This design was run with modified .lib files in place of the original ASAP7 PDK's. Gate delays, capacitances and power were changed (see the excerpt below), so these are not the results of the original ASAP7. The PDK's .lef, .gds and wire RC files are unchanged.

### config.mk
export PLATFORM = asap7
export DESIGN_NAME = p251_mul_arbiter
export DESIGN_NICKNAME = d
export VERILOG_FILES = /design/src/rtl/p251_mul_arb_pkg.sv /design/src/rtl/p251_mul_arbiter_rr_pick.sv /design/src/rtl/p251_mul_arbiter.sv
export SDC_FILE = /design/constraint.sdc
export NUM_CORES = 1
export LEC_CHECK = 0
export BUFFER_PORTS_ARGS = -buffer_cell BUFx2_ASAP7_75t_R
export CORE_AREA = 1.5 1.5 10.6 10.8
export CORNER = WC
export DETAILED_ROUTE_END_ITERATION = 7
export DIE_AREA = 0 0 12.1 12.3
export PLACE_DENSITY = 0.71
export SYNTH_ARGS = -nofsm -noshare
export SYNTH_HDL_FRONTEND = slang
export SYNTH_SLANG_ARGS = --single-unit
export WC_NLDM_LIB_FILES = /design/modified/asap7sc7p5t_AO_RVT_SS_nldm_211120.lib /design/modified/asap7sc7p5t_INVBUF_RVT_SS_nldm_220122.lib /design/modified/asap7sc7p5t_OA_RVT_SS_nldm_211120.lib /design/modified/asap7sc7p5t_SIMPLE_RVT_SS_nldm_211120.lib /design/modified/asap7sc7p5t_SEQ_RVT_SS_nldm_220123.lib
### constraint.sdc
# times in ps, capacitances in fF
create_clock -name clk -period 760 [get_ports clk]
set_clock_uncertainty 15 [all_clocks]
set_input_delay 38 -clock clk [delete_from_list [all_inputs] [get_ports clk]]
set_output_delay 38 -clock clk [all_outputs]
set_load 10 [all_outputs]
### src/rtl/p251_mul_arb_pkg.sv
// p251_mul_arb_pkg: shared state encoding and index-width helpers for the multiplier arbiter
package p251_mul_arb_pkg;
  typedef logic [1:0] state_t;
  localparam state_t IDLE = 2'd0;
  localparam state_t ISSUE = 2'd1;
  localparam state_t WAIT = 2'd2;
  localparam state_t RESP = 2'd3;
  localparam int DEF_N_REQ = 4;
  localparam int DEF_WIDTH = 8;
  localparam int IDX_W = $clog2(DEF_N_REQ);
  function automatic int idx_w(input int n);
    return $clog2(n);
  endfunction
endpackage

### src/rtl/p251_mul_arbiter_rr_pick.sv
// rr_pick: combinational round-robin search for the first set request at or after ptr
module rr_pick #(
  parameter int N_REQ = 4,
  parameter int IDX_W = 2
) (
  input  logic [N_REQ-1:0] req,
  input  logic [IDX_W-1:0] ptr,
  output logic             found,
  output logic [IDX_W-1:0] idx
);
  logic [IDX_W-1:0] c;
  // scan from farthest to nearest so the candidate closest to ptr wins
  always_comb begin
    found = |req;
    idx = '0;
    c = '0;
    for (int k = N_REQ - 1; k >= 0; k--) begin
      c = IDX_W'((int'(ptr) + k) % N_REQ);
      idx = req[c] ? c : idx;
    end
  end
endmodule

### src/rtl/p251_mul_arbiter.sv
// p251_mul_arbiter: round-robin sharing of one multi-cycle field multiplier among N_REQ requesters
module p251_mul_arbiter
  import p251_mul_arb_pkg::*;
#(
  parameter int N_REQ = DEF_N_REQ,
  parameter int WIDTH = DEF_WIDTH
) (
  input  logic                   clk,
  input  logic                   rst,
  input  logic [N_REQ-1:0]       req,
  input  logic [N_REQ*WIDTH-1:0] req_in_1,
  input  logic [N_REQ*WIDTH-1:0] req_in_2,
  output logic [N_REQ-1:0]       grant,
  output logic [N_REQ-1:0]       resp_valid,
  output logic [WIDTH-1:0]       resp_out,
  output logic                   busy,
  output logic                   mul_start,
  output logic [WIDTH-1:0]       mul_in_1,
  output logic [WIDTH-1:0]       mul_in_2,
  input  logic [WIDTH-1:0]       mul_out,
  input  logic                   mul_done
);
  localparam int IW = idx_w(N_REQ);
  state_t state;
  logic [IW-1:0] ptr, owner, idx;
  logic found;
  rr_pick #(.N_REQ(N_REQ), .IDX_W(IW)) u_pick (
    .req(req),
    .ptr(ptr),
    .found(found),
    .idx(idx)
  );
  assign busy = state != IDLE;
  // sequencer: accept one request, pulse start/grant, wait for done, pulse the response
  always_ff @(posedge clk or posedge rst) begin
    if (rst) begin
      state <= IDLE;
      ptr <= '0;
      owner <= '0;
      grant <= '0;
      resp_valid <= '0;
      resp_out <= '0;
      mul_start <= 1'b0;
      mul_in_1 <= '0;
      mul_in_2 <= '0;
    end else begin
      grant <= '0;
      resp_valid <= '0;
      mul_start <= 1'b0;
      case (state)
        IDLE: if (found) begin
          owner <= idx;
          mul_in_1 <= req_in_1[int'(idx)*WIDTH +: WIDTH];
          mul_in_2 <= req_in_2[int'(idx)*WIDTH +: WIDTH];
          grant <= N_REQ'(1) << idx;
          mul_start <= 1'b1;
          state <= ISSUE;
        end
        ISSUE: state <= WAIT;
        WAIT: if (mul_done) begin
          resp_out <= mul_out;
          resp_valid <= N_REQ'(1) << owner;
          state <= RESP;
        end
        RESP: begin
          ptr <= (owner == IW'(N_REQ - 1)) ? '0 : owner + 1'b1;
          state <= IDLE;
        end
        default: state <= IDLE;
      endcase
    end
  end
endmodule

### asap7_excerpts/config.mk
# Excerpt of asap7/config.mk
# A value set with ?= is a default, which the design's own settings replace.
export DONT_USE_CELLS          = *x1p*_ASAP7* *xp*_ASAP7*
export DONT_USE_CELLS          += SDF* ICG*
export PLACE_DENSITY ?= 0.60
export MIN_ROUTING_LAYER       ?= M2
export MIN_CLK_ROUTING_LAYER   ?= M4
export MAX_ROUTING_LAYER       ?= M7
### asap7_excerpts/tech.lef
# Excerpt of asap7/lef/asap7_tech_1x_201209.lef
LAYER M1
  TYPE ROUTING ;
  DIRECTION VERTICAL ;
  PITCH 0.036 ;
  WIDTH 0.018 ;
END M1
LAYER M2
  TYPE ROUTING ;
  DIRECTION HORIZONTAL ;
  WIDTH 0.018 ;
  PITCH 0.045 0.036 ;
END M2
LAYER M3
  TYPE ROUTING ;
  DIRECTION VERTICAL ;
  PITCH 0.036 ;
  WIDTH 0.018 ;
END M3
LAYER M4
  TYPE ROUTING ;
  DIRECTION HORIZONTAL ;
  PITCH 0.048 ;
  WIDTH 0.024 ;
END M4
LAYER M5
  TYPE ROUTING ;
  DIRECTION VERTICAL ;
  PITCH 0.048 ;
  WIDTH 0.024 ;
END M5
LAYER M6
  TYPE ROUTING ;
  DIRECTION HORIZONTAL ;
  PITCH 0.064 ;
  WIDTH 0.032 ;
END M6
LAYER M7
  TYPE ROUTING ;
  DIRECTION VERTICAL ;
  PITCH 0.064 ;
  WIDTH 0.032 ;
  TYPE ROUTING ;
  DIRECTION VERTICAL ;
END M7
# Excerpt of asap7/lef/asap7sc7p5t_28_R_1x_220121a.lef
SITE asap7sc7p5t
  CLASS CORE ;
  SIZE 0.054 BY 0.270 ;
END asap7sc7p5t
### asap7_excerpts/setRC.tcl
# Excerpt of asap7/setRC.tcl
# Resistance in kohm and capacitance in fF, per um of wire. Final timing uses extracted values instead.
set_layer_rc -layer M2 -resistance 4.62311E-02 -capacitance 1.84542E-01
set_layer_rc -layer M3 -resistance 3.63251E-02 -capacitance 1.53955E-01
set_layer_rc -layer M4 -resistance 2.03083E-02 -capacitance 1.89434E-01
set_layer_rc -layer M5 -resistance 1.93005E-02 -capacitance 1.71593E-01
set_layer_rc -layer M6 -resistance 1.18619E-02 -capacitance 1.76146E-01
set_layer_rc -layer M7 -resistance 1.25311E-02 -capacitance 1.47030E-01
set_wire_rc -signal -resistance 3.23151E-02 -capacitance 1.73323E-01
set_wire_rc -clock -resistance 5.13971E-02 -capacitance 1.44549E-01
### asap7_excerpts/modified/cells.lib
/* modified .lib (not the original values) */
/* Excerpt of the modified library that the flow read. It holds, for a selection of cell families,
   the type with the most total area after synthesis of the first run. Some cells of the worst setup
   path after synthesis of the first run are included. Delay tables are given for some arcs of that
   path, cut to the rows and columns near its slews and loads. Of an arc's conditions, only those
   that set its delay on the path are kept. Further tables are examples, with their first few index
   points only. Units and nominal conditions, the same in each file, are given once. Everything else
   is left out. */
/* /design/modified/asap7sc7p5t_AO_RVT_SS_nldm_211120.lib (modified) */
library (asap7sc7p5t_AO_RVT_SS_nldm_211120) {
  delay_model : table_lookup;
  capacitive_load_unit (1,ff);
  leakage_power_unit : "1pW";
  time_unit : "1ps";
  voltage_unit : "1V";
  nom_voltage : 0.63;
  lu_table_template (delay_template_7x7_x1) {
    variable_1 : input_net_transition;
    variable_2 : total_output_net_capacitance;
  }
  power_lut_template (power_template_7x7_x1) {
    variable_1 : input_transition_time;
    variable_2 : total_output_net_capacitance;
  }
  cell (AO21x1_ASAP7_75t_R) {
    area : 0.08748;
    pin (Y) {
      direction : output;
      function : "(A1 * A2) + (B)";
      max_capacitance : 46.08;
      timing () {
        related_pin : "A1";
        timing_sense : positive_unate;
        timing_type : combinational;
        cell_rise (delay_template_7x7_x1) {
          index_1 ("20, 40, 80");
          index_2 ("1.44, 2.88");
          values ( \
            "31.3984, 40.4401", \
            "35.5521, 44.6364", \
            "41.6915, 50.9174" \
          );
        }
      }
    }
    pin (A1) {
      direction : input;
      capacitance : 0.581392;
      rise_capacitance : 0.581392;
      fall_capacitance : 0.572978;
    }
    pin (A2) {
      direction : input;
      capacitance : 0.596925;
      rise_capacitance : 0.596656;
      fall_capacitance : 0.596925;
    }
    pin (B) {
      direction : input;
      capacitance : 0.597929;
      rise_capacitance : 0.593635;
      fall_capacitance : 0.597929;
    }
  }
  cell (AO221x1_ASAP7_75t_R) {
    area : 0.1458;
    leakage_power () {
      value : 1086.86;
    }
    pin (Y) {
      direction : output;
      function : "(A1 * A2) + (B1 * B2) + (C)";
      max_capacitance : 46.08;
      internal_power () {
        related_pin : "C";
        when : "(!A1 * !A2 * !B1 * !B2)";
        rise_power (power_template_7x7_x1) {
          index_1 ("5, 10, 20");
          index_2 ("0.72, 1.44");
          values ( \
            "0.0667274, 0.0690297", \
            "0.0656677, 0.0680273", \
            "0.0632176, 0.0651995" \
          );
        }
      }
    }
    pin (A1) {
      direction : input;
      capacitance : 0.493985;
      rise_capacitance : 0.49078;
      fall_capacitance : 0.493985;
    }
    pin (A2) {
      direction : input;
      capacitance : 0.457275;
      rise_capacitance : 0.456248;
      fall_capacitance : 0.457275;
    }
    pin (B1) {
      direction : input;
      capacitance : 0.546531;
      rise_capacitance : 0.546406;
      fall_capacitance : 0.546531;
    }
    pin (B2) {
      direction : input;
      capacitance : 0.509699;
      rise_capacitance : 0.509699;
      fall_capacitance : 0.505076;
    }
    pin (C) {
      direction : input;
      capacitance : 0.506121;
      rise_capacitance : 0.501387;
      fall_capacitance : 0.506121;
    }
  }
}
/* /design/modified/asap7sc7p5t_INVBUF_RVT_SS_nldm_220122.lib (modified) */
library (asap7sc7p5t_INVBUF_RVT_SS_nldm_211120) {
  lu_table_template (delay_template_7x7_x1) {
    variable_1 : input_net_transition;
    variable_2 : total_output_net_capacitance;
  }
  cell (BUFx2_ASAP7_75t_R) {
    area : 0.0729;
    leakage_power () {
      value : 1225.84;
    }
    pin (Y) {
      direction : output;
      function : "A";
      max_capacitance : 92.16;
    }
    pin (A) {
      direction : input;
      capacitance : 0.450785;
      rise_capacitance : 0.450785;
      fall_capacitance : 0.450674;
    }
  }
  cell (BUFx3_ASAP7_75t_R) {
    area : 0.08748;
    pin (Y) {
      direction : output;
      function : "A";
      max_capacitance : 92.16;
      timing () {
        related_pin : "A";
        timing_sense : positive_unate;
        timing_type : combinational;
        cell_rise (delay_template_7x7_x1) {
          index_1 ("20, 40, 80");
          index_2 ("2.88, 5.76");
          values ( \
            "30.8771, 37.5719", \
            "37.6256, 44.2903", \
            "47.4832, 54.324" \
          );
        }
      }
    }
    pin (A) {
      direction : input;
      capacitance : 0.523059;
      rise_capacitance : 0.523014;
      fall_capacitance : 0.523059;
    }
  }
  cell (INVx1_ASAP7_75t_R) {
    area : 0.04374;
    leakage_power () {
      value : 869.804;
    }
    pin (Y) {
      direction : output;
      function : "!A";
      max_capacitance : 46.08;
      timing () {
        related_pin : "A";
        timing_sense : negative_unate;
        timing_type : combinational;
        cell_rise (delay_template_7x7_x1) {
          index_1 ("10, 20");
          index_2 ("1.44, 2.88, 5.76");
          values ( \
            "23.1594, 36.2245, 62.1818", \
            "28.2406, 41.335, 67.2618" \
          );
        }
      }
    }
    pin (A) {
      direction : input;
      capacitance : 0.636643;
      rise_capacitance : 0.636643;
      fall_capacitance : 0.635923;
    }
  }
}
/* /design/modified/asap7sc7p5t_OA_RVT_SS_nldm_211120.lib (modified) */
library (asap7sc7p5t_OA_RVT_SS_nldm_211120) {
  lu_table_template (delay_template_7x7_x1) {
    variable_1 : input_net_transition;
    variable_2 : total_output_net_capacitance;
  }
  cell (OA211x2_ASAP7_75t_R) {
    area : 0.11664;
    leakage_power () {
      value : 1795.78;
    }
    pin (Y) {
      direction : output;
      function : "(A1 * B * C) + (A2 * B * C)";
      max_capacitance : 92.16;
      timing () {
        related_pin : "B";
        timing_sense : positive_unate;
        timing_type : combinational;
        when : "(A1 * !A2 * C)";
        cell_rise (delay_template_7x7_x1) {
          index_1 ("10, 20");
          index_2 ("1.44, 2.88");
          values ( \
            "35.0253, 40.6998", \
            "37.3243, 42.9931" \
          );
        }
      }
    }
    pin (A1) {
      direction : input;
      capacitance : 0.475144;
      rise_capacitance : 0.472557;
      fall_capacitance : 0.475144;
    }
    pin (A2) {
      direction : input;
      capacitance : 0.505473;
      rise_capacitance : 0.505473;
      fall_capacitance : 0.505001;
    }
    pin (B) {
      direction : input;
      capacitance : 0.383189;
      rise_capacitance : 0.383189;
      fall_capacitance : 0.377932;
    }
    pin (C) {
      direction : input;
      capacitance : 0.393914;
      rise_capacitance : 0.393914;
      fall_capacitance : 0.386682;
    }
  }
}
/* /design/modified/asap7sc7p5t_SIMPLE_RVT_SS_nldm_211120.lib (modified) */
library (asap7sc7p5t_SIMPLE_RVT_SS_nldm_211120) {
  lu_table_template (delay_template_7x7_x1) {
    variable_1 : input_net_transition;
    variable_2 : total_output_net_capacitance;
  }
  power_lut_template (power_template_7x7_x1) {
    variable_1 : input_transition_time;
    variable_2 : total_output_net_capacitance;
  }
  cell (AND2x2_ASAP7_75t_R) {
    area : 0.08748;
    leakage_power () {
      value : 1716.43;
    }
    pin (Y) {
      direction : output;
      function : "(A * B)";
      max_capacitance : 92.16;
      timing () {
        related_pin : "A";
        timing_sense : positive_unate;
        timing_type : combinational;
        cell_rise (delay_template_7x7_x1) {
          index_1 ("5, 10");
          index_2 ("1.44, 2.88");
          values ( \
            "22.6653, 27.2099", \
            "23.8074, 28.3498" \
          );
        }
      }
      internal_power () {
        related_pin : "B";
        rise_power (power_template_7x7_x1) {
          index_1 ("5, 10, 20");
          index_2 ("1.44, 2.88, 5.76");
          values ( \
            "0.143013, 0.149245, 0.154779", \
            "0.141264, 0.147083, 0.152769", \
            "0.137607, 0.142996, 0.148364" \
          );
        }
      }
    }
    pin (A) {
      direction : input;
      capacitance : 0.492246;
      rise_capacitance : 0.492246;
      fall_capacitance : 0.480869;
    }
    pin (B) {
      direction : input;
      capacitance : 0.539427;
      rise_capacitance : 0.538877;
      fall_capacitance : 0.539427;
    }
  }
  cell (NAND3x2_ASAP7_75t_R) {
    area : 0.2916;
    leakage_power () {
      value : 1641.2;
    }
    pin (Y) {
      direction : output;
      function : "(!A) + (!B) + (!C)";
      max_capacitance : 92.16;
      timing () {
        related_pin : "A";
        timing_sense : negative_unate;
        timing_type : combinational;
        cell_rise (delay_template_7x7_x1) {
          index_1 ("5, 10, 20");
          index_2 ("1.44, 2.88, 5.76");
          values ( \
            "16.6854, 22.3974, 33.241", \
            "18.4489, 24.1026, 35.0839", \
            "22.3444, 28.0708, 39.0601" \
          );
        }
      }
    }
    pin (A) {
      direction : input;
      capacitance : 2.22052;
      rise_capacitance : 2.21777;
      fall_capacitance : 2.22052;
    }
    pin (B) {
      direction : input;
      capacitance : 2.16834;
      rise_capacitance : 2.16834;
      fall_capacitance : 2.09008;
    }
    pin (C) {
      direction : input;
      capacitance : 1.98564;
      rise_capacitance : 1.98564;
      fall_capacitance : 1.89318;
    }
  }
  cell (NOR3x1_ASAP7_75t_R) {
    area : 0.16038;
    leakage_power () {
      value : 1060.46;
    }
    pin (Y) {
      direction : output;
      function : "(!A * !B * !C)";
      max_capacitance : 46.08;
      timing () {
        related_pin : "A";
        timing_sense : negative_unate;
        timing_type : combinational;
        cell_rise (delay_template_7x7_x1) {
          index_1 ("5, 10, 20");
          index_2 ("0.72, 1.44, 2.88");
          values ( \
            "12.3677, 16.6533, 24.9868", \
            "13.3162, 17.6483, 26.0269", \
            "15.6307, 19.8426, 28.3141" \
          );
        }
      }
    }
    pin (A) {
      direction : input;
      capacitance : 1.08825;
      rise_capacitance : 1.08825;
      fall_capacitance : 1.08412;
    }
    pin (B) {
      direction : input;
      capacitance : 1.0549;
      rise_capacitance : 1.02327;
      fall_capacitance : 1.0549;
    }
    pin (C) {
      direction : input;
      capacitance : 1.01519;
      rise_capacitance : 0.977372;
      fall_capacitance : 1.01519;
    }
  }
  cell (OR2x2_ASAP7_75t_R) {
    area : 0.08748;
    leakage_power () {
      value : 2212.33;
    }
    pin (Y) {
      direction : output;
      function : "(A) + (B)";
      max_capacitance : 92.16;
      timing () {
        related_pin : "A";
        timing_sense : positive_unate;
        timing_type : combinational;
        cell_rise (delay_template_7x7_x1) {
          index_1 ("5, 10");
          index_2 ("1.44, 2.88, 5.76");
          values ( \
            "23.3241, 28.0685, 36.6553", \
            "25.0078, 29.7477, 38.3616" \
          );
        }
      }
    }
    pin (A) {
      direction : input;
      capacitance : 0.529798;
      rise_capacitance : 0.5204;
      fall_capacitance : 0.529798;
    }
    pin (B) {
      direction : input;
      capacitance : 0.54524;
      rise_capacitance : 0.54524;
      fall_capacitance : 0.544113;
    }
  }
  cell (TIEHIx1_ASAP7_75t_R) {
    area : 0.04374;
    leakage_power () {
      value : 0.710968;
    }
    pin (H) {
      direction : output;
      function : "1";
    }
  }
  cell (XOR2x2_ASAP7_75t_R) {
    area : 0.16038;
    leakage_power () {
      value : 2073.66;
    }
    pin (Y) {
      direction : output;
      function : "(A * !B) + (!A * B)";
      max_capacitance : 92.16;
      timing () {
        related_pin : "A";
        timing_sense : positive_unate;
        timing_type : combinational;
        when : "!B";
        cell_rise (delay_template_7x7_x1) {
          index_1 ("5, 10");
          index_2 ("1.44, 2.88");
          values ( \
            "44.7073, 52.9707", \
            "46.6786, 54.9244" \
          );
        }
      }
    }
    pin (A) {
      direction : input;
      capacitance : 0.813365;
      rise_capacitance : 0.752167;
      fall_capacitance : 0.813365;
    }
    pin (B) {
      direction : input;
      capacitance : 0.86511;
      rise_capacitance : 0.86511;
      fall_capacitance : 0.857426;
    }
  }
}
/* /design/modified/asap7sc7p5t_SEQ_RVT_SS_nldm_220123.lib (modified) */
library (asap7sc7p5t_SEQ_RVT_SS_nldm_220123) {
  lu_table_template (delay_template_7x7) {
    variable_1 : input_net_transition;
    variable_2 : total_output_net_capacitance;
  }
  power_lut_template (passive_power_template_7x1) {
    variable_1 : input_transition_time;
  }
  cell (DFFASRHQNx1_ASAP7_75t_R) {
    area : 0.37908;
    leakage_power () {
      value : 4444.87;
    }
    pin (QN) {
      direction : output;
      function : "IQN";
      max_capacitance : 46.08;
      timing () {
        related_pin : "CLK";
        timing_sense : non_unate;
        timing_type : rising_edge;
        cell_fall (delay_template_7x7) {
          index_1 ("5, 10");
          index_2 ("0.72, 1.44, 2.88");
          values ( \
            "76.328, 85.2135, 98.6993", \
            "78.0685, 86.974, 100.462" \
          );
        }
      }
    }
    pin (CLK) {
      direction : input;
      capacitance : 0.451341;
      rise_capacitance : 0.451341;
      fall_capacitance : 0.450732;
      internal_power () {
        when : "(!D * !RESETN * !SETN * !QN)";
        rise_power (passive_power_template_7x1) {
          index_1 ("5, 10, 20");
          values ( \
            "0.140097, 0.139059, 0.137416" \
          );
        }
      }
    }
    pin (D) {
      direction : input;
      capacitance : 0.548923;
      rise_capacitance : 0.548923;
      fall_capacitance : 0.542561;
    }
    pin (RESETN) {
      direction : input;
      capacitance : 0.732186;
      rise_capacitance : 0.732186;
      fall_capacitance : 0.729109;
    }
    pin (SETN) {
      direction : input;
      capacitance : 1.06747;
      rise_capacitance : 1.06747;
      fall_capacitance : 1.06694;
    }
    ff (IQN,IQNN) {
      clear : "!SETN";
      clocked_on : "CLK";
      next_state : "!D";
      preset : "!RESETN";
    }
  }
}
Results with the modified .lib:
-- Yosys cells after proc, flatten, opt, wreduce, memory -nomap -nowiden
Cells that the tools add are included.
- bits in registers: 39
- bits in latches: 0
- RAM bits: 0
- memory bits (read-only): 0
- bits of input ports: 79
- output and inout bits: 34
- word-level logic and storage cells: 55
- memories kept: 0
- add/sub/neg operators: 4
- multiply operators: 0
- div/mod/pow operators: 0
- order comparisons: 4
- equality and inequality tests: 6
- shift operators: 4
- multiplexer cells: 22
- bitwise gates (word level): 0
- reductions and logical operators: 6
- operators by type and width (kind ; count):
    32-bit by 6-bit indexed part select with 8-bit output ; 2
    4-bit two-way mux ; 4
    2-bit two-way mux ; 7
    2-bit by 3-bit less-than comparator with 1-bit output (second input constant) ; 4
    1-bit binary-select mux with 2-bit select ; 4
    2-bit one-hot mux with 4 select lines ; 1
    1-bit by 2-bit << shifter with 4-bit output (first input constant) ; 2
    2-bit == test (second input constant) ; 3
    1-bit two-way mux ; 6
    2-bit AND reduction ; 3
    2-bit by 1-bit adder with 2-bit output (second input constant) ; 2
    2-bit adder (second input constant) ; 2
    2-bit != test (second input constant) ; 2
    4-bit OR reduction ; 1
    2-bit by 1-bit == test with 1-bit output (second input constant) ; 1
    2-bit logical NOT ; 1
    2-bit nonzero test ; 1

-- Longest topological paths before layout
Gate-level depths: netlist of the first run.
- depth after elaboration: 10
- gate-level depth with buffers: 7
- gate-level depth less buffers: 5

-- Modules after synthesis
From an unflattened synthesis of the first run, not the netlist that was laid out.
- cell total of the unflattened synthesis: 250
- area, all modules: 39.439 µm²
- modules (own cells, without submodules) (module ; times used ; cells each ; area an instance (µm²)):
    p251_mul_arbiter ; 1 ; 236 ; 38.156
    rr_pick ; 1 ; 14 ; 1.283

-- Worst setup path before layout of the first run
Ideal clock, no wire load.
- kind: reg-to-reg
- start: register ptr[1]
- end: register mul_in_1[0]
- setup time: 34.3 ps
- arrival: 366.7 ps
- data required time: 710.7 ps
- slack: 344.0 ps
- stages on the path, launching flop included: 8
- period minus slack after synthesis: 416.0 ps
- path through: DFFASRHQNx1 > BUFx6f > INVx1 > AO21x1 > AO221x1 > BUFx3 > AO221x1 > OA211x2
- word-level cells in the longest chain between the ends: 8
- elaborated cells on any way between the ends: 16
- ends and longest elaborated chain (item ; RTL line ; source):
    start: declaration ; p251_mul_arbiter.sv:25 ; logic [IW-1:0] ptr, owner, idx;
    start signal: assignment ; p251_mul_arbiter.sv:66 ; ptr <= (owner == IW'(N_REQ - 1)) ? '0 : owner + 1'b1;
    2-bit adder ; p251_mul_arbiter_rr_pick.sv:18 ; c = IDX_W'((int'(ptr) + k) % N_REQ);
    1-bit binary-select mux with 2-bit select ; p251_mul_arbiter_rr_pick.sv:19 ; idx = req[c] ? c : idx;
    1-bit two-way mux (not written as such) ; p251_mul_arbiter_rr_pick.sv:19 ;
    2-bit two-way mux (3 in a row) ; p251_mul_arbiter_rr_pick.sv:19 ;
    2-bit two-way mux * ; p251_mul_arbiter_rr_pick.sv:19 ;
    32-bit by 6-bit indexed part select with 8-bit output * ; p251_mul_arbiter.sv:53 ; mul_in_1 <= req_in_1[int'(idx)*WIDTH +: WIDTH];
    end signal: assignment ; p251_mul_arbiter.sv:53 ;
    end: declaration ; p251_mul_arbiter.sv:18 ; output logic [WIDTH-1:0] mul_in_1,
Mark *: on every way between the ends. The rest lies on a longest branch, timed or not. The select of a mux whose other input is x is not followed.
A chain may end at the register's enable or synchronous reset.

-- Worst setup path in the final report of the first run
- start: register ptr[1]
- end: register mul_in_2[2]
- word-level cells in the longest chain between the ends: 8
- elaborated cells on any way between the ends: 16
- ends and longest elaborated chain (item ; RTL line ; source):
    2-bit adder ; p251_mul_arbiter_rr_pick.sv:18 ;
    1-bit binary-select mux with 2-bit select ; p251_mul_arbiter_rr_pick.sv:19 ;
    1-bit two-way mux (not written as such) ; p251_mul_arbiter_rr_pick.sv:19 ;
    2-bit two-way mux (3 in a row) ; p251_mul_arbiter_rr_pick.sv:19 ;
    2-bit two-way mux * ; p251_mul_arbiter_rr_pick.sv:19 ;
    32-bit by 6-bit indexed part select with 8-bit output * ; p251_mul_arbiter.sv:54 ; mul_in_2 <= req_in_2[int'(idx)*WIDTH +: WIDTH];
    end signal: assignment ; p251_mul_arbiter.sv:54 ;
    end: declaration ; p251_mul_arbiter.sv:19 ; output logic [WIDTH-1:0] mul_in_2,
Marked as above.

-- Cells and area after synthesis of the first run, for the excerpt's cell types
- cells by type (cell type ; count ; total area (µm²)):
    DFFASRHQNx1 ; 39 ; 14.784
    AO221x1 ; 33 ; 4.811
    AND2x2 ; 34 ; 2.974
    INVx1 ; 44 ; 1.925
    OA211x2 ; 16 ; 1.866
    OR2x2 ; 9 ; 0.787
    BUFx2 ; 8 ; 0.583
    BUFx3 ; 4 ; 0.350
    NOR3x1 ; 2 ; 0.321
    XOR2x2 ; 2 ; 0.321
    NAND3x2 ; 1 ; 0.292
    AO21x1 ; 3 ; 0.262
    TIEHIx1 ; 1 ; 0.044
    types not in the excerpt (15) ; 43 ; 4.622
    total ; 239 ; 33.942

-- Cell delays on the worst setup path before layout of the first run
Ideal clock, no wire load.
- kind: reg-to-reg
- launch clock arrival: 0.0 ps
- arcs (cell type ; arc ; edge in and out ; input transition (ps) ; load capacitance (fF) ; cell delay (ps)):
    DFFASRHQNx1 ; CLK -> QN ; rise -> fall ; 0.0 ; 1.00 ; 78.0
    BUFx6f ; A -> Y ; fall -> fall ; 36.9 ; 5.61 ; 37.8
    INVx1 ; A -> Y ; fall -> rise ; 17.3 ; 1.75 ; 29.6
    AO21x1 ; A1 -> Y ; rise -> rise ; 41.8 ; 1.72 ; 37.6
    AO221x1 ; A2 -> Y ; rise -> rise ; 29.6 ; 3.85 ; 62.3
    BUFx3 ; A -> Y ; rise -> rise ; 59.7 ; 5.57 ; 48.8
    AO221x1 ; A2 -> Y ; rise -> rise ; 33.6 ; 0.38 ; 39.6
    OA211x2 ; B -> Y ; rise -> rise ; 16.1 ; 0.55 ; 32.9
- arrival: 366.7 ps
- data required time: 710.7 ps
- slack: 344.0 ps

Results with the modified .lib:
==> impl_results.md, run 1 <==
* Setup slack, reg-to-reg at 206 ps
* Status: completed
* Mean number of vias per cell at 6.15
* CP endpoint: mul_in_2[2]
* CTS tree: done
* HPWL after DPL at 675 um
* Slew headroom at 0.207
* Final WS setup at 206 ps
* Via count at 2,860
* Remaining DRCs at 0
* Share of cells above drive strength 1 at 0.537
* Worst Reg-to-Reg Cells at 6
* Reg2reg start: ptr[1]
* P_leak at 0.354 uW
* CP startpoint: ptr[1]
* Hold buffer count at cts at 8
* Initial Util at 0.408
* Largest net degree at the start of global routing at 40
* Worst-path clk slew at 62 ps
* Total Neg Setup Slack at 0 ps
* Filler cell count at 459
* Fin Hold WS at 7.40 ps
* Cts bufs inserted at 5
* Synthesized area at 33.9 sq um
* Total power at 269 uW
* Seq/Total Area, Yosys at 0.436
* Crit path kind: flop to flop
* Post-CTS Setup Bufs at 0
* H-tree depth at 2
* Power Density at 5840 nW/um^2
* Syn Inst Count at 239
* Routed Antenna Nets at 0
* GRT overflow at 0
* Library cells used by synthesis at 28
* Top_reg_cell synth: DFFASRHQNx1
* Clock Tree Root: BUFx2
* Synth area leader: DFFASRHQNx1
* Async SR Flop Fraction at 1.00
* Final-report hold violation count at 0
* RSZ-0062 raised after global routing: no
* Seq cells post-synth at 39
* Fmax at 1800 MHz
* Max_cap viols at 0
* Die ar. at 149 sq um
* Clock Sinks at 39
* Port Buffers at 112
* Max-slew violation count at 0
* Most common cell after layout, fill and taps aside: BUFx2
* Data required time of the worst path at 799 ps
* Chip height at 12.3 um
* WL/cell at 1.83 um
* DP Worst Slack at 224 ps
* Synth area leaders: DFFASRHQNx1 (44%), AO221x1 (14%), AND2x2 (8.8%)
* Maximum clock path buffer count at 2
* TritonRoute pass-1 iters at 4
* Avg Inst Size Synth at 0.142 sq um
* Vias in the first global route at 2,731
* Final nets at 475
* Wirelength, routed at 849 um
* Placeable Area at 83.3 sq um
* Routed wl M4 at 113 um
* Ant. Diodes at 0
* Critical path data arrival time at 593 ps
* Critical path peak fanout at 19
* VDD IR-drop max at 1820 uV
* First-pass GRT wire length at 1340 um
* Setup crit start kind: flop
* Least-Margin Pin Slew at 254 ps
* Yosys warnings at 1
* Final setup fails at 0
* Cts repair resizes at 0
* Period utilisation layout at 0.729
* Min Tclk post-route at 554 ps
* Ports at 113
* Gr usage total at 0.0688
* # rows at 34
* Area delta synth->final at 35.8%
* Reg-to-Reg End: mul_in_2[2]
* Top cell type's share of synthesized area at 0.436
* M2 wire length at 307 um
* M3 routed wirelength at 363 um
* Skew-Pair Late Insertion Delay at 80 ps
* Drt initial violations at 143
* Utilization after layout at 0.553
* Worst hold path class: input pin to async pin
* Die extent in x at 12.1 um
* Worst setup EP type: flop
* Most frequent cells in the layout: BUFx2 (129), INVx1 (43), DFFASRHQNx1 (39), TIEHIx1 (39), AND2x2 (34)
* GP Congestion at 0.524
## critical path, stage by stage (launching register included)
cell and delay, ps:
DFFASRHQNx1 138, INVx1 63, AO21x1 44, AO221x1 100, BUFx3 79, AO221x1 50, OA211x2 34
## cells by family (layout without fill, tap and decap cells)
group | count (synthesis) | after routing | share of synthesized area
simple gates | 71 | 71 | 0.200
compound gates | 66 | 66 | 0.253
buf+inv | 60 | 180 | 0.101
flops | 39 | 39 | 0.436
xor+xnor | 2 | 2 | 0.00945
other cells | 1 | 39 | 0.00129
## worst min-delay path by stage
| stage | startpoint | end | slack, ps | cells past startpoint |
|---|---|---|---|---|
| CTS | mul_done | resp_valid[0] | 2 | 3 |
| finish | rst | mul_in_1[2] | 7 | 2 |
| detailed placement | mul_out[5] | resp_out[5] | 80 | 3 |
| floorplan | mul_done | resp_valid[0] | 41 | 2 |
| global route | mul_out[0] | resp_out[0] | 0.2 | 4 |
| global placement | mul_out[0] | resp_out[0] | 80 | 3 |
## metrics by stage
step | std cells | area [sq um]
finish | 465 | 46.1
global route | 465 | 46.1
CTS | 461 | 45.8
detailed placement | 445 | 44.6
global placement | 445 | 44.6
floorplan | 277 | 35.6
## metal layers
| metal | global-route usage | part of all wire | vias up |
|---|---|---|---|
| M7 | 0 | 0 | - |
| M2 | 0.144 | 0.36 | 1492 |
| M5 | 0.0313 | 0.077 | 0 |
| M6 | 0 | 0 | 0 |
| M1 | - | - | 1104 |
| M3 | 0.121 | 0.43 | 209 |
| M4 | 0.0453 | 0.13 | 55 |
## area by class of cell
type	count	area (sq um)	share of cell area
clock buffer	5	0.365	0.00791
clock inverter	3	0.233	0.00506
inverter	44	1.95	0.0424
multi-input combinational	139	15.7	0.340
sequential	39	14.8	0.321
tap	68	1.98	0.0430
tie	39	1.71	0.0370
timing repair buffer	128	9.39	0.204
## registers in the layout (all words and copies together) (netlist names)
signal,count
grant,4
mul_in_1,8
mul_in_2,8
mul_start,1
owner,2
ptr,2
resp_out,8
resp_valid,4
state,2
## cell usage after synthesis (2+ instances only)
cell type and count:
AND3x1 7, BUFx3 4, XOR2x2 2, OR2x2 9, NOR3x1 2, OA211x2 16
BUFx2 8, AO221x1 33, AOI21x1 2, BUFx6f 4, DFFASRHQNx1 39, AND2x2 34
NAND2x1 3, OA21x2 10, OR3x1 5, INVx1 44, NOR2x1 3, OR4x1 2
AO21x1 3
## report_power, final
group,switching [uW],internal [uW]
clock network,16.5,5.03
logic,128,54.8
registers,13.0,51.7
Power figures use the tool's default switching activity.
==> inputs of run 2 (changes only) <==
--- a/config.mk
+++ b/config.mk
@@ -5,12 +5,13 @@
 export SDC_FILE = /design/constraint.sdc
 export NUM_CORES = 1
 export LEC_CHECK = 0
+export ABC_AREA = 1
 export BUFFER_PORTS_ARGS = -buffer_cell BUFx2_ASAP7_75t_R
-export CORE_AREA = 1.5 1.5 10.6 10.8
+export CORE_AREA = 1.5 1.5 12 12.2
 export CORNER = WC
 export DETAILED_ROUTE_END_ITERATION = 7
-export DIE_AREA = 0 0 12.1 12.3
-export PLACE_DENSITY = 0.71
+export DIE_AREA = 0 0 13.5 13.7
+export PLACE_DENSITY = 0.67
 export SYNTH_ARGS = -nofsm -noshare
 export SYNTH_HDL_FRONTEND = slang
 export SYNTH_SLANG_ARGS = --single-unit
==> constraint.sdc (replaced) <==
# times in ps, capacitances in fF
create_clock -name clk -period 550 [get_ports clk]
set_clock_uncertainty 15 [all_clocks]
set_input_delay 27.5 -clock clk [delete_from_list [all_inputs] [get_ports clk]]
set_output_delay 27.5 -clock clk [all_outputs]
set_load 10 [all_outputs]
Results with the modified .lib:
==> run 2 against run 1 <==
  * The run now ends with negative hold slack unresolved
  * Synthesized cell count increased by 36%
  * Combinational power rose to 2.9 times the previous value
  * Flip-flop and latch count unchanged
  * Clock power is 42% higher
  * Sequential power up 26%
  * Sequential share of layout area is 9.1 points lower
  * Critical path type unchanged
  * Largest cell class unchanged
==> impl_results.md, run 2 <==
* Gr usage total at 0.0705
* Clock Sinks at 39
* Via count at 3,911
* Mean number of vias per cell at 5.68
* Synth area leaders: DFFASRHQNx1 (33%), OAI21x1 (23%), AOI21x1 (8.6%)
* Slew headroom at 0.370
* Most numerous cell on the critical path: OAI21x1
* Top cell type's share of synthesized area at 0.331
* Skew-Pair Late Insertion Delay at 80 ps
* Critical path data arrival time at 571 ps
* Largest net degree at the start of global routing at 34
* Wirelength, routed at 1120 um
* First-pass GRT wire length at 1740 um
* Avg Inst Size Synth at 0.138 sq um
* Share of cells above drive strength 1 at 0.483
* Most frequent cells in the layout: BUFx2 (256), OAI21x1 (87), INVx1 (41), DFFASRHQNx1 (39), TIEHIx1 (39)
* Critical path peak fanout at 33
* H-tree depth at 2
* Maximum clock path buffer count at 2
* Post-synth top cells: OAI21x1 (87), INVx1 (42), DFFASRHQNx1 (39)
* Placeable Area at 110 sq um
* Yosys warnings at 1
* Final setup fails at 0
* CP top delay family: compound AO/OA/AOI/OAI gates
* Initial Util at 0.405
* # rows at 39
* Reg-to-Reg End: mul_in_2[5]
* TritonRoute pass-1 iters at 2
* Die extent in x at 13.5 um
* Drt initial violations at 98
* Chip height at 13.7 um
* Synth area leader: DFFASRHQNx1
* Worst Reg-to-Reg Cells at 12
* GP Congestion at 0.520
* Async SR Flop Fraction at 1.00
* Crit path kind: flop to flop
* Max_cap viols at 0
* Setup slack, reg-to-reg at 25 ps
* Reg2reg start: ptr[0]
* VDD IR-drop max at 3970 uV
* DP Worst Slack at 51.2 ps
* Slowest cell delay on critical path at 90 ps
* Vias in the first global route at 3,703
* WHS Endpoint: mul_in_2[3]
* Die ar. at 185 sq um
* Syn Inst Count at 325
* Worst Hold Depth at 6
* Ports at 113
* Routed Antenna Nets at 0
* Min Tclk post-route at 525 ps
* Power Density at 9870 nW/um^2
* Library cells used by synthesis at 22
* WL/cell at 1.63 um
* Filler cell count at 613
* Cts bufs inserted at 5
* Seq/Total Area, Yosys at 0.331
* Fmax at 1910 MHz
* Count leader, synth: OAI21x1
* Top_reg_cell synth: DFFASRHQNx1
* Worst-path clk slew at 63 ps
* GRT overflow at 0
* P_leak at 0.512 uW
* Data required time of the worst path at 596 ps
* Critical-path top delay cell: DFFASRHQNx1
* Failing checks: negative hold slack
* Final-report hold violation count at 2
* Final WS setup at 25.2 ps
* Seq cells post-synth at 39
* Max-slew violation count at 0
* Final nets at 689
* Fin Hold WS at -1.34 ps
* Ant. Diodes at 0
* CTS tree: done
* Port Buffers at 112
* Worst path buffer plus inverter count at 4
* Clock Tree Root: BUFx2
* Period utilisation layout at 0.954
* Critical-path cell list: BUFx3, INVx3, AOI21x1, OAI21x1, OAI21x1, AND2x6, OAI21x1, AOI21x1, BUFx2, NOR2x1, BUFx2, OAI21x1
* Worst setup EP type: flop
* HPWL after DPL at 816 um
* Worst Min Path Start: req_in_2[19]
* Least-Margin Pin Slew at 202 ps
* Largest regs: mul_in_1 x8, mul_in_2 x8, resp_out x8
* Area delta synth->final at 44.0%
* Worst hold path class: input pin to flop
* Remaining DRCs at 0
* Setup crit start kind: flop
* Most common cell after layout, fill and taps aside: BUFx2
* Status: finished, violations left
* Total Neg Setup Slack at 0 ps
* Synthesized area at 44.7 sq um
[run 2: how the worst max path moves through the flow]
| stage | from | endpoint | cells past startpoint |
|---|---|---|---|
| after global placement | ptr[1] | mul_in_1[3] | 10 |
| after floorplan | state[0] | mul_in_1[0] | 6 |
| after CTS | ptr[0] | mul_in_2[3] | 12 |
| after global routing | ptr[0] | mul_in_2[4] | 12 |
| after detailed placement | ptr[0] | mul_in_2[3] | 11 |
| final | ptr[0] | mul_in_2[5] | 12 |
[run 2: area by class of cell]
| cell class | instances | area (sq um) | area share |
|---|---|---|---|
| flip-flops and latches | 39 | 14.8 | 0.230 |
| repair buffers | 263 | 19.6 | 0.305 |
| tie cells | 39 | 1.71 | 0.0265 |
| clock inverters | 3 | 0.233 | 0.00362 |
| well taps | 78 | 2.27 | 0.0353 |
| multi-input cells | 215 | 23.0 | 0.358 |
| inverters | 47 | 2.36 | 0.0367 |
| clock buffers | 5 | 0.365 | 0.00566 |
[run 2: power by group]
| part | internal [uW] | switching [uW] | total [uW] |
|---|---|---|---|
| Combinational | 154 | 369 | 523 |
| Sequential | 67.1 | 14.6 | 81.8 |
| Clock | 6.98 | 23.6 | 30.6 |
| Total | 228 | 407 | 635 |
[run 2: what timing repair did]
item	4_1_cts	5_1_grt
hold buffers	111	28
gates resized for setup	0	1
setup endpoints to repair	0	15
setup buffers	0	1
endpoints found under the hold margin	32	19
[run 2: tightest hold or removal path: cells and delay by family]
| kind | cells | cell delay (ps) |
|---|---|---|
| compound gates | 3 | 32 |
| buf+inv | 2 | 52 |
| simple gates | 1 | 15 |
[run 2: metrics by stage]
step / hold slack [ps] / area, sq um / utilization / total power [uW] / cells
global route: 0.0566 / 64.4 / 0.584 / 666 / 689
floorplan: 22.3 / 46.4 / - / 549 / 363
CTS: -6.91 / 62.2 / 0.564 / 633 / 660
global placement: 38.6 / 53.5 / 0.485 / 560 / 541
detailed placement: 38.0 / 53.5 / 0.485 / 564 / 541
finish: -1.34 / 64.4 / 0.584 / 635 / 689
[run 2: kinds of logic after synthesis]
group / count (synthesis) / share of synthesized area
XOR/XNOR: 1 / 0.00359
AND/OR/NAND/NOR: 80 / 0.171
flip-flops: 39 / 0.331
buffers and inverters: 70 / 0.153
other: 1 / 0.000978
AO/OA/AOI/OAI: 134 / 0.341
[run 2: metal layers]
metal	global-route usage	vias to the layer above	wire length [um]
M4	0.0201	73	87
M6	0	0	0
M7	0	-	0
M3	0.136	204	540
M5	0.0316	0	83
M1	-	1580	-
M2	0.158	2054	409
==> inputs of run 3 (changes only) <==
--- a/config.mk
+++ b/config.mk
@@ -5,13 +5,12 @@
 export SDC_FILE = /design/constraint.sdc
 export NUM_CORES = 1
 export LEC_CHECK = 0
-export ABC_AREA = 1
 export BUFFER_PORTS_ARGS = -buffer_cell BUFx2_ASAP7_75t_R
-export CORE_AREA = 1.5 1.5 12 12.2
+export CORE_AREA = 1.5 1.5 10.6 10.8
 export CORNER = WC
 export DETAILED_ROUTE_END_ITERATION = 7
-export DIE_AREA = 0 0 13.5 13.7
-export PLACE_DENSITY = 0.67
+export DIE_AREA = 0 0 12.1 12.3
+export PLACE_DENSITY = 0.71
 export SYNTH_ARGS = -nofsm -noshare
 export SYNTH_HDL_FRONTEND = slang
 export SYNTH_SLANG_ARGS = --single-unit
Results with the modified .lib:
==> run 3 against run 2 <==
  * The flow now finishes without violations
  * Total power fell by 41%
  * Critical path depth shrank 5
  * Non-clock buffer count is 103 lower
  * Core utilization is 0.22 points lower
  * Clock power about the same
  * Sequential power rose by 10%
  * Hold slack better by 5.0 ps
  * Count of clock-buffer cells in the layout did not move
==> impl_results.md, run 3 (synthesized netlist as in run 1, its figures left out) <==
* First-pass GRT wire length at 1370 um
* Clk pwr share at 0.081
* Area delta synth->final at 42.7%
* Placeable Area at 83.3 sq um
* HPWL after DPL at 667 um
* GRT overflow at 0
* Setup crit start kind: flop
* RSZ-0062 raised after global routing: no
* Least-Margin Pin Slew at 255 ps
* Total Neg Setup Slack at 0 ps
* DP Worst Slack at 93.7 ps
* CTS tree: done
* Routed Antenna Nets at 0
* Final-report hold violation count at 0
* Max_cap viols at 0
* Vias in the first global route at 2,830
* Data required time of the worst path at 592 ps
* Final WS setup at 56.8 ps
* # rows at 34
* Min Tclk post-route at 493 ps
* Largest regs: mul_in_1 x8, mul_in_2 x8, resp_out x8
* VDD IR-drop max at 2270 uV
* Post-Layout Cell Count at 497
* P_leak at 0.374 uW
* Crit path kind: flop to flop
* Wirelength, routed at 892 um
* Drt initial violations at 152
* Slew headroom at 0.203
* Maximum clock path buffer count at 2
* CP top delay family: compound AO/OA/AOI/OAI gates
* Share of cells above drive strength 1 at 0.571
* Internal at 157 uW
* Critical-path top delay cell: DFFASRHQNx1
* TritonRoute pass-1 iters at 4
* Cts bufs inserted at 5
* Initial Util at 0.408
* Critical path data arrival time at 535 ps
* Worst-path clk slew at 63 ps
* Power Density at 7790 nW/um^2
* Critical-path cell list: INVx1, AO21x1, AOI22x1, BUFx3, AO221x1, OA211x2, BUFx2
* Switching share of power at 0.582
* Max-slew violation count at 0
* Chip height at 12.3 um
* Worst path buffer plus inverter count at 3
* Seq pwr share at 0.239
* Mean number of vias per cell at 6.05
* WL/cell at 1.79 um
* Worst setup EP type: flop
* Ant. Diodes at 0
* Status: completed
* Final nets at 507
* Clock Sinks at 39
* Remaining DRCs at 0
* GP Congestion at 0.517
* H-tree depth at 2
* Most common cell after layout, fill and taps aside: BUFx2
* Slowest cell delay on critical path at 135 ps
* Worst hold path class: input pin to flop
* Skew-Pair Late Insertion Delay at 81 ps
* Inst Count DP at 446
* Ports at 113
* Final setup fails at 0
* Period utilisation layout at 0.897
* Utilization after layout at 0.582
* Gr usage total at 0.0700
* Switching power at 220 uW
* Clock Tree Root: BUFx2
* Die ar. at 149 sq um
* Combinational fraction of design power at 0.680
* Fmax at 2030 MHz
* Largest net degree at the start of global routing at 40
* Most frequent cells in the layout: BUFx2 (160), INVx1 (43), DFFASRHQNx1 (39), TIEHIx1 (39), AND2x2 (34)
* Critical path peak fanout at 33
* Via count at 3,008
* Die extent in x at 12.1 um
* Port Buffers at 112
==> run 3: cell types whose count changed in the layout (fill, tap and decap cells not counted), moves of 7 or more <==
cell	previous run	this run
BUFx2	256	160
OAI21x1	87	0
AO221x1	0	33
AOI21x1	33	2
NOR2x1	34	3
AND2x2	4	34
OA211x2	0	16
NAND2x1	18	3
AO21x1	13	3
OA21x2	1	10
OR2x2	2	9
==> run 3: metal layers <==
metal	wire length, um	share of wire	global-route usage
M7	0	0	0
M6	0	0	0
M5	72	0.081	0.0316
M4	129	0.14	0.0476
M3	379	0.42	0.128
M2	311	0.35	0.140
==> run 3: what timing repair did <==
action                                 4_1_cts  5_1_grt
endpoints found under the hold margin       53       16
setup buffers                                0        0
hold buffers                                25       18
resized for setup                            0        0
==> run 3: metrics by stage <==
step | area, sq um | total power (uW) | hold WS [ps]
global route | 48.4 | 393 | 0.00649
detailed placement | 44.7 | 344 | 69.7
global placement | 44.7 | 342 | 69.5
CTS | 47.1 | 376 | 0.0763
floorplan | 35.6 | 308 | 30.3
finish | 48.4 | 377 | 3.71
==> run 3: final timing paths <==
kind / startpoint / to / slack (ps) / cells after the start
worst min-delay path: req_in_1[6] / mul_in_1[6] / 4 / 3
worst max register to register: ptr[1] / mul_in_2[2] / 57 / 7
worst max-delay path: ptr[1] / mul_in_2[2] / 57 / 7
min in group asynchronous: rst / resp_out[5] / 23 / 3
max in group asynchronous: rst / mul_in_2[6] / 437 / 3
worst min register to register: owner[0] / resp_valid[0] / 85 / 1
==> run 3: cell type report <==
class | count | area [sq um]
Fill cell | 470 | 34.8
Multi-Input combinational cell | 139 | 15.7
Sequential cell | 39 | 14.8
Timing Repair Buffer | 160 | 11.7
Tap cell | 68 | 1.98
Inverter | 44 | 1.95
Tie cell | 39 | 1.71
Clock buffer | 5 | 0.365
Clock inverter | 3 | 0.233
==> run 3: worst reg2reg max path: cells and delay by family, from the launching register on <==
kind | cells | stage delay [ps]
AO/OA/AOI/OAI | 4 | 163
flip-flops | 1 | 135
buffers and inverters | 3 | 158
==> run 3: power by group through the flow <==
stage / Sequential (uW) / Clock, uW / Combinational (uW)
2_1_floorplan: 84.4 / 0 / 224
3_3_place_gp: 90.5 / 0 / 251
3_5_place_dp: 91.3 / 0 / 253
4_1_cts: 90.1 / 31.3 / 255
5_1_grt: 92.0 / 33.0 / 268
6_report: 90.1 / 30.5 / 257
